<file path="src/rtl/seq_divider_if.sv">
// Handshake and operand/result bundle between the multicycle control unit and seq_divider.
interface seq_divider_if #(
  parameter int WIDTH = 32
);
  logic             start;
  logic [WIDTH-1:0] a;
  logic [WIDTH-1:0] b;
  logic [WIDTH-1:0] hi;
  logic [WIDTH-1:0] lo;
  logic             ready;
  logic             div_zero;
  logic             busy;

  modport master (
    output start, a, b,
    input  hi, lo, ready, div_zero, busy
  );

  modport slave (
    input  start, a, b,
    output hi, lo, ready, div_zero, busy
  );
endinterface

</file>
<file path="src/rtl/seq_divider.sv">
// Iterative signed divider for MIPS DIV: restoring division on magnitudes, one quotient bit
// per cycle, sign fix-up in a final step. Quotient goes to lo, remainder to hi.
module seq_divider #(
  parameter int WIDTH = 32
) (
  input  logic          clk,
  input  logic          reset,
  seq_divider_if.slave  bus
);
  localparam int CW = $clog2(WIDTH + 1);

  typedef enum logic [1:0] {IDLE, RUN, FIX} state_t;

  state_t           state_q;
  logic [CW-1:0]    count_q;
  logic [WIDTH:0]   divisor_q;
  logic [WIDTH-1:0] rem_q;
  logic [WIDTH-1:0] quot_q;
  logic [WIDTH-1:0] hi_q;
  logic [WIDTH-1:0] lo_q;
  logic             negQuot_q;
  logic             negRem_q;
  logic             ready_q;
  logic             divZero_q;
  logic             busy_q;

  logic [WIDTH-1:0] aAbs_d;
  logic [WIDTH-1:0] bAbs_d;
  logic [WIDTH:0]   remShift_d;
  logic [WIDTH:0]   diff_d;
  logic             remGeq_d;
  logic [WIDTH-1:0] remNext_d;
  logic [WIDTH-1:0] quotNext_d;

  // The dividend lives in quot_q and is shifted out MSB-first as quotient bits shift in.
  // Borrow out of the WIDTH+1 bit subtract doubles as the remainder >= divisor compare.
  always_comb begin
    aAbs_d     = bus.a[WIDTH-1] ? -bus.a : bus.a;
    bAbs_d     = bus.b[WIDTH-1] ? -bus.b : bus.b;
    remShift_d = {rem_q, quot_q[WIDTH-1]};
    diff_d     = remShift_d - divisor_q;
    remGeq_d   = ~diff_d[WIDTH];
    remNext_d  = remGeq_d ? diff_d[WIDTH-1:0] : remShift_d[WIDTH-1:0];
    quotNext_d = {quot_q[WIDTH-2:0], remGeq_d};
  end

  always_ff @(posedge clk) begin
    if (reset) begin
      state_q   <= IDLE;
      count_q   <= '0;
      divisor_q <= '0;
      rem_q     <= '0;
      quot_q    <= '0;
      hi_q      <= '0;
      lo_q      <= '0;
      negQuot_q <= 1'b0;
      negRem_q  <= 1'b0;
      ready_q   <= 1'b0;
      divZero_q <= 1'b0;
      busy_q    <= 1'b0;
    end else begin
      ready_q   <= 1'b0;
      divZero_q <= 1'b0;
      case (state_q)
        IDLE: begin
          if (bus.start) begin
            if (bus.b == '0) begin
              divZero_q <= 1'b1;
              ready_q   <= 1'b1;
            end else begin
              divisor_q <= {1'b0, bAbs_d};
              quot_q    <= aAbs_d;
              rem_q     <= '0;
              negQuot_q <= bus.a[WIDTH-1] ^ bus.b[WIDTH-1];
              negRem_q  <= bus.a[WIDTH-1];
              count_q   <= CW'(WIDTH);
              busy_q    <= 1'b1;
              state_q   <= RUN;
            end
          end
        end
        RUN: begin
          rem_q   <= remNext_d;
          quot_q  <= quotNext_d;
          count_q <= count_q - CW'(1);
          if (count_q == CW'(1)) begin
            state_q <= FIX;
          end
        end
        FIX: begin
          lo_q    <= negQuot_q ? -quot_q : quot_q;
          hi_q    <= negRem_q ? -rem_q : rem_q;
          ready_q <= 1'b1;
          busy_q  <= 1'b0;
          state_q <= IDLE;
        end
        default: state_q <= IDLE;
      endcase
    end
  end

  assign bus.hi       = hi_q;
  assign bus.lo       = lo_q;
  assign bus.ready    = ready_q;
  assign bus.div_zero = divZero_q;
  assign bus.busy     = busy_q;
endmodule

</file>
<file path="src/flat_wrapper.sv">
// flat-port wrapper written by rule: the top's interface ports become plain ports
module seq_divider_flat 
#(
  parameter int WIDTH = 32
)
  (clk, reset, bus_start, bus_a, bus_b, bus_hi, bus_lo, bus_ready, bus_div_zero, bus_busy);
  seq_divider_if #(.WIDTH(WIDTH)) bus_i ();
  input  logic clk;
  input  logic reset;
  input wire logic [$bits(bus_i.start)-1:0] bus_start;
  input wire logic [$bits(bus_i.a)-1:0] bus_a;
  input wire logic [$bits(bus_i.b)-1:0] bus_b;
  output wire logic [$bits(bus_i.hi)-1:0] bus_hi;
  output wire logic [$bits(bus_i.lo)-1:0] bus_lo;
  output wire logic [$bits(bus_i.ready)-1:0] bus_ready;
  output wire logic [$bits(bus_i.div_zero)-1:0] bus_div_zero;
  output wire logic [$bits(bus_i.busy)-1:0] bus_busy;
  assign bus_i.start = bus_start;
  assign bus_i.a = bus_a;
  assign bus_i.b = bus_b;
  assign bus_hi = bus_i.hi;
  assign bus_lo = bus_i.lo;
  assign bus_ready = bus_i.ready;
  assign bus_div_zero = bus_i.div_zero;
  assign bus_busy = bus_i.busy;
  seq_divider #(.WIDTH(WIDTH)) u_core (.clk(clk), .reset(reset), .bus(bus_i));
endmodule
</file>
<file path="config.mk">
export PLATFORM = asap7
export DESIGN_NAME = seq_divider_flat
export DESIGN_NICKNAME = d
export VERILOG_FILES = /design/src/rtl/seq_divider_if.sv /design/src/rtl/seq_divider.sv /design/src/flat_wrapper.sv
export SDC_FILE = /design/constraint.sdc
export NUM_CORES = 1
export LEC_CHECK = 0
export ABC_AREA = 1
export BUFFER_PORTS_ARGS = -buffer_cell BUFx2_ASAP7_75t_R
export CAP_MARGIN = 0
export CORE_ASPECT_RATIO = 0.5
export CORE_MARGIN = 2.5
export CORE_UTILIZATION = 40
export CORNER = TC
export CTS_BUF_LIST = BUFx4_ASAP7_75t_R
export CTS_CLUSTER_DIAMETER = 20
export DETAILED_ROUTE_END_ITERATION = 12
export SLEW_MARGIN = 20
export SYNTH_ARGS = -nofsm -noshare
export SYNTH_HDL_FRONTEND = slang
export SYNTH_SLANG_ARGS = --single-unit
</file>
<file path="constraint.sdc">
# times in ps, capacitances in fF
create_clock -name clk -period 785 [get_ports clk]
set_clock_uncertainty 20 [all_clocks]
set_input_delay 117.75 -clock clk [delete_from_list [all_inputs] [get_ports clk]]
set_output_delay 117.75 -clock clk [all_outputs]
set_load 0.5 [all_outputs]
</file>
## Word level (Yosys, flattened, before mapping)

Index checks and enable logic that the tools add are counted.

| word-level totals | value |
|---|---|
| bits in registers | 173 |
| word-level logic and storage cells | 61 |

| operators by class | value |
|---|---|
| eq/ne operators | 6 |
| reductions and logical operators | 9 |
| muxes and demuxes | 24 |
| $add $sub $neg | 6 |
| bitwise logic cells | 4 |

Operator list:

| cell | number |
|---|---|
| $mux W32 | 9 |
| $neg A32 Y32 | 4 |
| $pmux W32 S2 | 2 |
| $sub A33 B32 Y33 | 1 |
| $logic_not A32 Y1 | 1 |
| $mux W6 | 2 |
| $pmux W6 S2 | 1 |
| $reduce_and A3 Y1 | 4 |
| $eq A6 B1 Y1 const B | 1 |
| $mux W2 | 3 |
| $sub A6 B1 Y6 const B | 1 |
| $mux W1 | 4 |
| $ne A2 B2 Y1 const B | 2 |
| $pmux W1 S2 | 2 |
| $pmux W2 S2 | 1 |
| $reduce_bool A2 Y1 | 2 |
| $not A1 Y1 | 3 |
| $eq A2 B1 Y1 const B | 1 |
| $eq A2 B2 Y1 const B | 1 |
| $logic_not A2 Y1 | 1 |
| $ne A2 B1 Y1 const B | 1 |
| $reduce_or A2 Y1 | 1 |
| $xor A1 B1 Y1 | 1 |

## Depth between registers and ports, before layout

Gate-level depths: netlist of run 1.

| depth | value |
|---|---|
| word-level depth | 5 |
| depth in mapped cells | 17 |

## Worst setup path before layout of run 1

Ideal clock, no wire load.

| timing | value |
|---|---|
| path kind | in2reg |
| start point | input bus_b[3] |
| end point | register u_core.divisor_q[22] |
| cell stages on the path | 11 |
| data arrival time | 377.6 ps |
| setup slack | 366.3 ps |
| required time | 743.9 ps |
| path through | NOR2x1 > NAND3x2 > NOR3x2 > NAND3x2 > NOR2x2 > NAND3x2 > NAND2x1 > BUFx2 > BUFx2 > AO21x1 > AOI21x1 |

| between the ends | value |
|---|---|
| word-level cells in the longest chain between the ends | 3 |
| elaborated cells on any way between the ends | 5 |
| those cells by class | add/sub: 1; mux: 1; bitwise: 1; reduce/logical: 2 |

Ends and longest elaborated chain:

| element | line | source |
|---|---|---|
| start: declaration | flat_wrapper.sv:12 | `input wire logic [$bits(bus_i.b)-1:0] bus_b;` |
| branches (longest 3 deep; another with $neg A32 Y32) | - |  |
| end signal: assignment | seq_divider.sv:71 | `divisor_q <= {1'b0, bAbs_d};` |
| end: declaration | seq_divider.sv:16 | `logic [WIDTH:0] divisor_q;` |

Parallel ways; which one is timed is not known.
A chain may end at the register's enable or synchronous reset.

## Final worst setup path of run 1

| timing | value |
|---|---|
| start point | register u_core.rem_q[0] |
| end point | register u_core.rem_q[2] |

| between the ends | value |
|---|---|
| word-level cells in the longest chain between the ends | 3 |

Ends and longest elaborated chain:

| element | line | source |
|---|---|---|
| start: declaration | seq_divider.sv:17 | `logic [WIDTH-1:0] rem_q;` |
| start signal: assignment | seq_divider.sv:83 | `rem_q <= remNext_d;` |
| $sub A33 B32 Y33 | seq_divider.sv:41 | `diff_d = remShift_d - divisor_q;` |
| $mux W32 | seq_divider.sv:43 | `remNext_d = remGeq_d ? diff_d[WIDTH-1:0] : remShift_d[WIDTH-1:0];` |
| $pmux W32 S2 | seq_divider.sv:64 | `case (state_q)` |

No other way between the ends.

==> results of run 1 <==
-- final cells by class --
type                    instances  area, um2
fillers                      2854        306
multi-input cells            1317        145
flip-flops and latches        173       50.4
inverters                     274       12.2
repair buffers                145       11.0
well taps                     151       4.40
clock inverters                13       2.32
clock buffers                  18       1.84
-- logic make-up (layout without fill, tap and decap cells) --
family | count (synthesis) | count (layout) | synth area share
AOI/OAI and AO/OA | 600 | 600 | 0.299
and+or+nand+nor | 557 | 557 | 0.249
buffers and inverters | 374 | 450 | 0.101
DFF | 173 | 173 | 0.232
xor gates and xnor gates | 156 | 156 | 0.116
adders and majority gates | 4 | 4 | 0.00275
-- critical path, cell delays in order, from the launching register on --
cell and delay [ps]:
DFFHQNx1 82, INVx1 33, FAx1 40, INVx1 24, NAND2x1 20, AOI21x1 22
NAND2x1 19, AOI21x1 16, OAI21x1 26, NAND2x1 14, XOR2x2 63, BUFx3 72
NAND2x1 19, NAND2x1 19, AOI21x1 10
-- worst paths after layout --
| path | slack (ps) | cells past startpoint | end |
|---|---|---|---|
| min reg2reg | 40 | 1 | u_core.divisor_q[21]$_SDFFE_PP0P_ |
| min | 40 | 1 | u_core.divisor_q[21]$_SDFFE_PP0P_ |
| max | 265 | 14 | u_core.rem_q[2]$_SDFFE_PP0P_ |
| max reg2reg | 265 | 14 | u_core.rem_q[2]$_SDFFE_PP0P_ |
-- power breakdown --
part           total (W)  switching (W)  leakage (nW)  internal (W)
registers       0.000329      0.0000379          38.4      0.000291
clock network   0.000158       0.000106          3.75     0.0000514
logic           0.000667       0.000403           161      0.000264
-- state kept, by name, summed over array words and instances (netlist names) --
name and count:
u_core.quot_q 32, u_core.negRem_q 1, u_core.bus.ready 1, u_core.negQuot_q 1, u_core.bus.lo 32, u_core.rem_q 32, u_core.bus.busy 1, u_core.state_q 2
u_core.bus.div_zero 1, u_core.bus.hi 32, u_core.divisor_q 32, u_core.count_q 6
-- synthesized netlist by cell type (all sizes together), types with 44 or more instances --
cell	instances	area [um2]
AO21	121	10.6
AND3	63	5.51
AOI21	245	28.6
OA21	123	12.6
XOR2	112	18.0
INV	274	12.2
XNOR2	44	7.19
NOR2	161	14.8
OAI21	96	11.2
BUF	100	9.87
DFFHQN	173	50.4
AND2	57	4.99
NAND2	208	19.7
-- per-layer routing --
| layer | routed length, um | global-route usage | up-vias |
|---|---|---|---|
| M1 | - | - | 6082 |
| M2 | 2230 | 0.182 | 8326 |
| M3 | 2280 | 0.138 | 570 |
| M4 | 324 | 0.0201 | 140 |
| M5 | 150 | 0.0146 | 0 |
| M6 | 0 | 0 | 0 |
| M7 | 0 | 0 | - |
-- metrics by stage --
stage                     worst slack [ps]  total power (W)
after floorplan                        366         0.000951
after global placement                 240          0.00100
after detailed placement               235          0.00100
after CTS                              269          0.00115
after global routing                   245          0.00120
final                                  265          0.00115
==> metrics.cfg, run 1 <==
[critical_path]
startpoint_type=flip-flop
crit_arrival_ps=572
r2r_start=u_core.rem_q[0]$_SDFFE_PP0P_
worstPathMaxFanout=17
crit_type=flip-flop to flip-flop
startpoint=u_core.rem_q[0]$_SDFFE_PP0P_
required_ps=837
end_kind=flip-flop

[logic_synthesis]
synth_ff_type=DFFHQNx1
netlist_instances=1864
synth_seq_cells=173
syn_area_um2=218
synthArstFlopShare=0
yosysWarnings=1
syn_avg_cell_area_um2=0.117
synth_nets=1932
ys_seq_area_frac=0.232
synth_cell_types=41

[sta]
rsz0062_at_grt=no
finalSetupViolCount=0
holdWs_ps=39.7
drv_slew=0
fmax_mhz=1920
hold_viol=0
finalSetupTns_ps=0
worst_slew_pin_slew_ps=244
fin_crit_ps=520
period_share=0.662
slew-limit-headroom=0.238

[global_route]
grt_pass1_wl_um=7570
grt_overflow=0
grt_pass1_vias=13500
grt_max_degree=85
grtUsageTotal=0.0730

[cells_and_area]
nets=1996
finalInstanceArea_um2=227
fin_util=0.426
drive_gt1_frac=0.298
syn_to_final_growth_pct=4.47
layout_common_cells=INVx1, AOI21x1, NAND2x1, DFFHQNx1, NOR2x1
instances_no_fill=2091
final_common_cell=INVx1
diodes=0

[power]
powerDensity_nw_per_um2=5070
ir_worst_vdd_mv=1.99
leakage_nw=203

[floorplan]
die_area_um2=817
initial_core_util=0.408
die_x_um=38.0
core-area_um2=534
io_pins=134
chipHeight_um=21.5
num_rows=60

[drt]
viasPerCell=7.23
drt_wl_total_um=4990
drc=0
first_pass_iters=4
num_vias=15100
drt-wirelength-per-cell_um=2.38
drt_iter0_drc=190
ant_nets=0

[place]
gp_congestion=0.576
placed_cell_area_um2=223
dpl.hpwl_um=3880
numPortBuffers=133
place_inst=2058

[clock_tree]
cts_made_buffers=17
clkSinkCount=173
cts_hold_buf=0
cts_setup_buffers=0
cts_tree=done
h-tree-depth=4
cts.path.max_buffers=2
post_cts_resized=0
cts-root-buf=BUFx4
worstSkewPairLatency_ps=82
path_clk_slew_ps=32

[min_path]
min_path_type=flip-flop to flip-flop
hold_start=u_core.divisor_q[21]$_SDFFE_PP0P_

[flow_run]
max_cap_violations=0

[status]
status=completed

(Power assumes the default switching activity.)
==> run 2: changes to the inputs <==
ABC_AREA = 0   (was 1)
clock period = 500 ps   (was 785 ps; I/O delays follow)
==> run 2 against run 1 <==
  * Synthesized cell count fell by 20%
  * Non-clock buffer count increased by 53
  * Die area fell by 12%
  * Critical endpoint is now u_core.rem_q[17]$_SDFFE_PP0P_
==> metrics.cfg, run 2 <==
[critical_path]
r2r_start=u_core.divisor_q[0]$_SDFFE_PP0P_  ; was u_core.rem_q[0]$_SDFFE_PP0P_
reg2reg_slack_ps=11  ; was 265 ps
crit_type=flip-flop to flip-flop  ; unchanged
r2r_end=u_core.rem_q[17]$_SDFFE_PP0P_  ; was u_core.rem_q[2]$_SDFFE_PP0P_
critPathTopFamily=compound AO/OA/AOI/OAI gates  ; was buffers and inverters
startpoint=u_core.divisor_q[0]$_SDFFE_PP0P_  ; was u_core.rem_q[0]$_SDFFE_PP0P_
required_ps=556  ; was 837 ps
end_kind=flip-flop  ; unchanged
slowest_stage=DFFHQNx1  ; unchanged
critPathMaxStageDelay_ps=61  ; was 82 ps
crit_chain=INVx2 -> NAND2x1 -> FAx1 -> NOR2x1 -> MAJx2 -> OA211x2 -> AO21x1 -> AO21x2 -> AO21x1 -> XOR2x2 -> BUFx10 -> OR3x1 -> AO32x1  ; was INVx1 -> FAx1 -> INVx1 -> NAND2x1 -> AOI21x1 -> NAND2x1 -> AOI21x1 -> OAI21x1 -> NAND2x1 -> XOR2x2 -> BUFx3 -> NAND2x1 -> NAND2x1 -> AOI21x1
worst-path-buf-inv=2  ; was 3
path_depth=13  ; was 14
crit_arrival_ps=545  ; was 572 ps
r2r_cells=13  ; was 14
worstPathMaxFanout=26  ; was 17
crit_end=u_core.rem_q[17]$_SDFFE_PP0P_  ; was u_core.rem_q[2]$_SDFFE_PP0P_
worst_path_most_repeated_cell=AO21x1  ; was NAND2x1
startpoint_type=flip-flop  ; unchanged

[logic_synthesis]
synth_seq_cells=173  ; unchanged
syn_avg_cell_area_um2=0.124  ; was 0.117 um2
synth_top_area_share=0.273  ; was 0.232
synthTopCellsByCount=DFFHQNx1, AO21x1, INVx1  ; was INVx1, AOI21x1, NAND2x1
yosysTopAreaCell=DFFHQNx1  ; unchanged
synth_nets=1561  ; was 1932
yosysWarnings=1  ; unchanged
synth_area_leaders=DFFHQNx1, XNOR2x2, AO21x1  ; was DFFHQNx1, AOI21x1, XOR2x2
ys_seq_area_frac=0.273  ; was 0.232
netlist_instances=1493  ; was 1864
yosysMostFrequentCell=DFFHQNx1  ; was INVx1
synthArstFlopShare=0  ; unchanged
synth_cell_types=39  ; was 41
syn_area_um2=185  ; was 218 um2
synth_ff_type=DFFHQNx1  ; unchanged

[clock_tree]
cts_tree=done  ; unchanged
cts_made_buffers=17  ; unchanged
h-tree-depth=4  ; unchanged
worstSkewPairLatency_ps=82  ; about the same
clkSinkCount=173  ; unchanged
path_clk_slew_ps=32  ; about the same
cts.path.max_buffers=2  ; unchanged
cts-root-buf=BUFx4  ; unchanged

[cells_and_area]
diodes=0  ; unchanged
instances_no_fill=1751  ; was 2091
nets=1668  ; was 1996
regArea_um2=50.5  ; was 50.4 um2
drive_gt1_frac=0.446  ; was 0.298
layout_common_cells=DFFHQNx1, AO21x1, BUFx2, INVx1, XNOR2x2  ; was INVx1, AOI21x1, NAND2x1, DFFHQNx1, NOR2x1
final_common_cell=DFFHQNx1  ; was INVx1
multi_input_area_um2=120  ; was 145 um2
syn_to_final_growth_pct=8.60  ; was 4.47%
finalInstanceArea_um2=201  ; was 227 um2
fillCellCount=2369  ; was 2854

[drt]
drc=0  ; unchanged
m4_length_um=293  ; was 324 um
num_vias=14200  ; was 15100
first_pass_iters=7  ; was 4
drt_iter0_drc=346  ; was 190
ant_nets=0  ; unchanged
viasPerCell=8.10  ; was 7.23
drt-wirelength-per-cell_um=2.60  ; was 2.38 um
m2_length_um=1750  ; was 2230 um
dr_wl_m3_um=2290  ; was 2280 um
drt_wl_total_um=4550  ; was 4990 um

[power]
power.switching_w=0.00124  ; was 0.000547 W
ir_worst_vdd_mv=7.07  ; was 1.99 mV
p_int_w=0.00163  ; was 0.000606 W
power_frac_comb=0.708  ; was 0.578
powerDensity_nw_per_um2=14300  ; was 5070 nW/um2
leakage_nw=193  ; was 203 nW
swShare=0.433  ; was 0.474
clockPowerShare=0.086  ; was 0.137
seqPwrFrac=0.206  ; was 0.285

[sta]
fin_crit_ps=489  ; was 520 ps
finalSetupViolCount=0  ; unchanged
hold_viol=0  ; unchanged
holdWs_ps=8.31  ; was 39.7 ps
timing.final.ws_setup_ps=10.8  ; was 265 ps
period_share=0.978  ; was 0.662
slew-limit-headroom=0.354  ; was 0.238
drv_slew=0  ; unchanged
finalSetupTns_ps=0  ; unchanged
fmax_mhz=2040  ; was 1920 MHz
worst_slew_pin_slew_ps=207  ; was 244 ps

[global_route]
grt_overflow=0  ; unchanged
grt_max_degree=90  ; was 85
grtUsageTotal=0.0741  ; was 0.0730
grt_pass1_wl_um=6910  ; was 7570 um
grt_pass1_vias=13000  ; was 13500

[floorplan]
num_rows=55  ; was 60
die_area_um2=715  ; was 817 um2
core-area_um2=451  ; was 534 um2
chipHeight_um=20.2  ; was 21.5 um
initial_core_util=0.410  ; was 0.408
io_pins=134  ; unchanged
die_x_um=35.4  ; was 38.0 um

[place]
dpl_worst_slack_ps=-10.4  ; was 235 ps
placed_cell_area_um2=196  ; was 223 um2
dpl.hpwl_um=3540  ; was 3880 um
numPortBuffers=133  ; unchanged
place_inst=1716  ; was 2058
gp_congestion=0.574  ; was 0.576

[flow_run]
max_cap_violations=0  ; unchanged

[min_path]
min_path_type=primary input to flip-flop  ; was flip-flop to flip-flop
hold_start=bus_b[30]  ; was u_core.divisor_q[21]$_SDFFE_PP0P_

[status]
status=completed  ; unchanged

[run 2: cell types whose count changed in the layout (fill, tap and decap cells not counted), sizes merged, moves of 39 or more]
cell	previous run	this run
NOR2	161	43
OA21	123	56
XNOR2	44	124
AO32	0	39
XOR2	112	41
AO21	121	160
OR3	8	74
OAI21	96	38
INV	282	145
NAND2	208	76
BUF	163	216
AOI21	245	14
OA211	0	119
[run 2: per-layer routing]
metal | global-route usage | vias up
M3 | 0.158 | 720
M1 | - | 5512
M2 | 0.161 | 7808
M6 | 0 | 0
M7 | 0 | -
M5 | 0.0248 | 2
M4 | 0.0146 | 144
[run 2: metrics by stage]
step	power, W	util
after floorplan	0.00235	-
after global placement	0.00259	0.435
after detailed placement	0.00262	0.435
after CTS	0.00285	0.445
after global routing	0.00298	0.445
final	0.00287	0.445
[run 2: kinds of logic after synthesis]
group / Yosys count / synth area share
AO/OA/AOI/OAI: 490 / 0.298
adder cells (fa/ha/maj): 13 / 0.00963
XOR/XNOR: 165 / 0.143
buffers and inverters: 245 / 0.0761
flip-flops: 173 / 0.273
AND/OR/NAND/NOR: 407 / 0.200
[run 2: power by group through the flow]
stage	registers, W	clock network, W	logic (W)
after floorplan	0.000559	0	0.00179
after global placement	0.000609	0	0.00198
after detailed placement	0.000610	0	0.00201
after CTS	0.000591	0.000250	0.00201
after global routing	0.000597	0.000261	0.00212
final	0.000591	0.000248	0.00203
[run 2: how the worst min path moves through the flow]
stage	to	depth (start not counted)
6_report	u_core.divisor_q[31]$_SDFFE_PP0P_	3
5_1_grt	u_core.divisor_q[31]$_SDFFE_PP0P_	3
4_1_cts	u_core.divisor_q[31]$_SDFFE_PP0P_	3
3_5_place_dp	u_core.state_q[1]$_SDFFE_PP0P_	1
3_3_place_gp	u_core.state_q[1]$_SDFFE_PP0P_	1
2_1_floorplan	u_core.state_q[1]$_SDFFE_PP0P_	1
[run 2: worst register-to-register path, stage by stage, from the launching register on]
cell and delay [ps]:
DFFHQNx1 61, INVx2 16, NAND2x1 15, FAx1 46
NOR2x1 24, MAJx2 34, OA211x2 34, AO21x1 27
AO21x2 32, AO21x1 30, XOR2x2 38, BUFx10 35
OR3x1 44, AO32x1 29
[run 2: cell type report]
class / count / share of cell area
clock buffers: 18 / 0.00916
repair buffers: 198 / 0.0795
clock inverters: 14 / 0.0108
flip-flops and latches: 173 / 0.251
multi-input cells: 1075 / 0.599
inverters: 135 / 0.0296
well taps: 138 / 0.0201
[run 2: what timing repair did]
action / in CTS / in global routing
resized for setup: 0 / 5
endpoints found under the hold margin: 1 / 0
endpoints found under the setup margin: 0 / 23
setup buffers: 0 / 2
hold buffers: 1 / 0
==> run 3: changes to the inputs <==
CELL_PAD_IN_SITES_DETAIL_PLACEMENT = 0   (was default)
CELL_PAD_IN_SITES_GLOBAL_PLACEMENT = 1   (was default)
PLACE_DENSITY_LB_ADDON = 0.1   (was default)
SLEW_MARGIN = 15   (was 20)
==> run 3 against run 2 <==
  * Clock power fell by 3%
  * The flow now finishes with violations (negative setup slack)
  * Die area did not move
  * Global-route usage barely moved
  * Utilization barely moved
  * Count of clock-buffer cells in the layout rose by 3
  * Combinational power rose by 3%
  * Largest power group unchanged
  * Flip-flop and latch count did not move
  * Sequential share of layout area barely moved
==> metrics.cfg, run 3 (synthesis gave the netlist of run 2 again) <==
[status]
status=finished with violations  ; was completed
violations=negative setup slack

[floorplan]
num_rows=55  ; unchanged
die_x_um=35.4  ; unchanged
core-area_um2=451  ; unchanged
io_pins=134  ; unchanged
die_area_um2=715  ; unchanged
initial_core_util=0.410  ; unchanged
chipHeight_um=20.2  ; unchanged

[cells_and_area]
nets=1670  ; was 1668
regArea_um2=50.5  ; unchanged
diodes=0  ; unchanged
final_common_cell=DFFHQNx1  ; unchanged
layout_common_cells=DFFHQNx1, AO21x1, BUFx2, INVx1, XNOR2x2  ; unchanged
syn_to_final_growth_pct=8.55  ; was 8.60%
drive_gt1_frac=0.446  ; about the same
multi_input_area_um2=120  ; unchanged
fin_util=0.445  ; about the same
fillCellCount=2407  ; was 2369

[critical_path]
end_kind=flip-flop  ; unchanged
startpoint_type=flip-flop  ; unchanged
required_ps=557  ; was 556 ps
crit_type=flip-flop to flip-flop  ; unchanged
crit_arrival_ps=557  ; was 545 ps
worstPathMaxFanout=17  ; was 26

[clock_tree]
clkSinkCount=173  ; unchanged
cts.path.max_buffers=2  ; unchanged
cts-root-buf=BUFx4  ; unchanged
path_clk_slew_ps=30  ; was 32 ps
cts_tree=done  ; unchanged
worstSkewPairLatency_ps=83  ; was 82 ps
h-tree-depth=4  ; unchanged
cts_made_buffers=17  ; unchanged

[global_route]
grt_pass1_vias=13000  ; about the same
grt_overflow=0  ; unchanged
grt_pass1_wl_um=6840  ; was 6910 um
grtUsageTotal=0.0740  ; was 0.0741
grt_max_degree=58  ; was 90

[sta]
fin_crit_ps=500  ; was 489 ps
rsz0062_at_grt=yes
period_share=1.00  ; was 0.978
worst_slew_pin_slew_ps=215  ; was 207 ps
finalSetupViolCount=1  ; was 0
slew-limit-headroom=0.328  ; was 0.354
fmax_mhz=2000  ; was 2040 MHz
hold_viol=0  ; unchanged
timing.final.ws_setup_ps=-0.160  ; was 10.8 ps
holdWs_ps=6.92  ; was 8.31 ps
drv_slew=0  ; unchanged

[drt]
drt_wl_total_um=4560  ; was 4550 um
first_pass_iters=4  ; was 7
viasPerCell=8.04  ; was 8.10
num_vias=14100  ; was 14200
ant_nets=0  ; unchanged
drt_iter0_drc=277  ; was 346
drc=0  ; unchanged
drt-wirelength-per-cell_um=2.60  ; about the same

[place]
dpl.hpwl_um=3500  ; was 3540 um
numPortBuffers=133  ; unchanged
dpl_worst_slack_ps=-30.0  ; was -10.4 ps
gp_congestion=0.576  ; was 0.574

[power]
ir_worst_vdd_mv=8.68  ; was 7.07 mV
powerDensity_nw_per_um2=14500  ; was 14300 nW/um2
leakage_nw=195  ; was 193 nW

[flow_run]
max_cap_violations=0  ; unchanged

[min_path]
min_path_type=primary input to flip-flop  ; unchanged

==> run 3: path summary, 6_finish.rpt <==
kind	from	end	slack [ps]	depth (start not counted)
min reg2reg	u_core.count_q[5]$_SDFFE_PP0P_	u_core.state_q[1]$_SDFFE_PP0P_	37	1
max reg2reg	u_core.quot_q[31]$_SDFFE_PP0P_	u_core.rem_q[2]$_SDFFE_PP0P_	-0.2	12
max	u_core.quot_q[31]$_SDFFE_PP0P_	u_core.rem_q[2]$_SDFFE_PP0P_	-0.2	12
min	bus_b[30]	u_core.divisor_q[31]$_SDFFE_PP0P_	7	3
==> run 3: report_power, final <==
| group | internal [W] | switching, W | total [W] |
|---|---|---|---|
| registers | 0.000501 | 0.0000777 | 0.000578 |
| clock network | 0.0000845 | 0.000156 | 0.000241 |
| logic | 0.00110 | 0.000994 | 0.00210 |
| total | 0.00169 | 0.00123 | 0.00292 |
==> run 3: final cells by class <==
cell class | instances | share of cell area
clock buffer | 21 | 0.0107
timing repair buffer | 200 | 0.0827
multi-input combinational | 1075 | 0.600
tap | 138 | 0.0201
sequential | 173 | 0.252
inverter | 135 | 0.0297
clock inverter | 11 | 0.00545
==> run 3: worst max-delay path, stage by stage, from the launching register on <==
cell      delay (ps)
DFFHQNx1          75
NAND2x1           21
FAx1              43
NOR2x1            25
MAJx2             33
OA211x2           34
AO21x1            27
AO21x2            30
AO21x1            28
XOR2x2            45
BUFx24            38
OR3x1             31
AO32x1            29
==> run 3: repair_timing <==
item,4_1_cts,5_1_grt
endpoints found under the hold margin,1,0
setup buffers,0,1
hold buffers,1,0
endpoints found under the setup margin,0,25
resized for setup,0,2
==> run 3: through the flow <==
| step | cell area (um2) | setup TNS, ps | total power, W | cells |
|---|---|---|---|---|
| 4_1_cts | 200 | 0 | 0.00287 | 1751 |
| 3_3_place_gp | 197 | -1294 | 0.00263 | 1718 |
| 2_1_floorplan | 185 | 0 | 0.00235 | 1493 |
| 5_1_grt | 201 | -228 | 0.00303 | 1753 |
| 6_report | 201 | -0.160 | 0.00292 | 1753 |
| 3_5_place_dp | 197 | -1680 | 0.00264 | 1718 |
==> run 3: routing by layer <==
metal,vias to the layer above,global-route usage,wire length (um)
M2,7828,0.157,1790
M6,0,0,0
M1,5516,-,-
M5,0,0.0203,184
M3,605,0.161,2320
M4,146,0.0180,264
M7,-,0,0
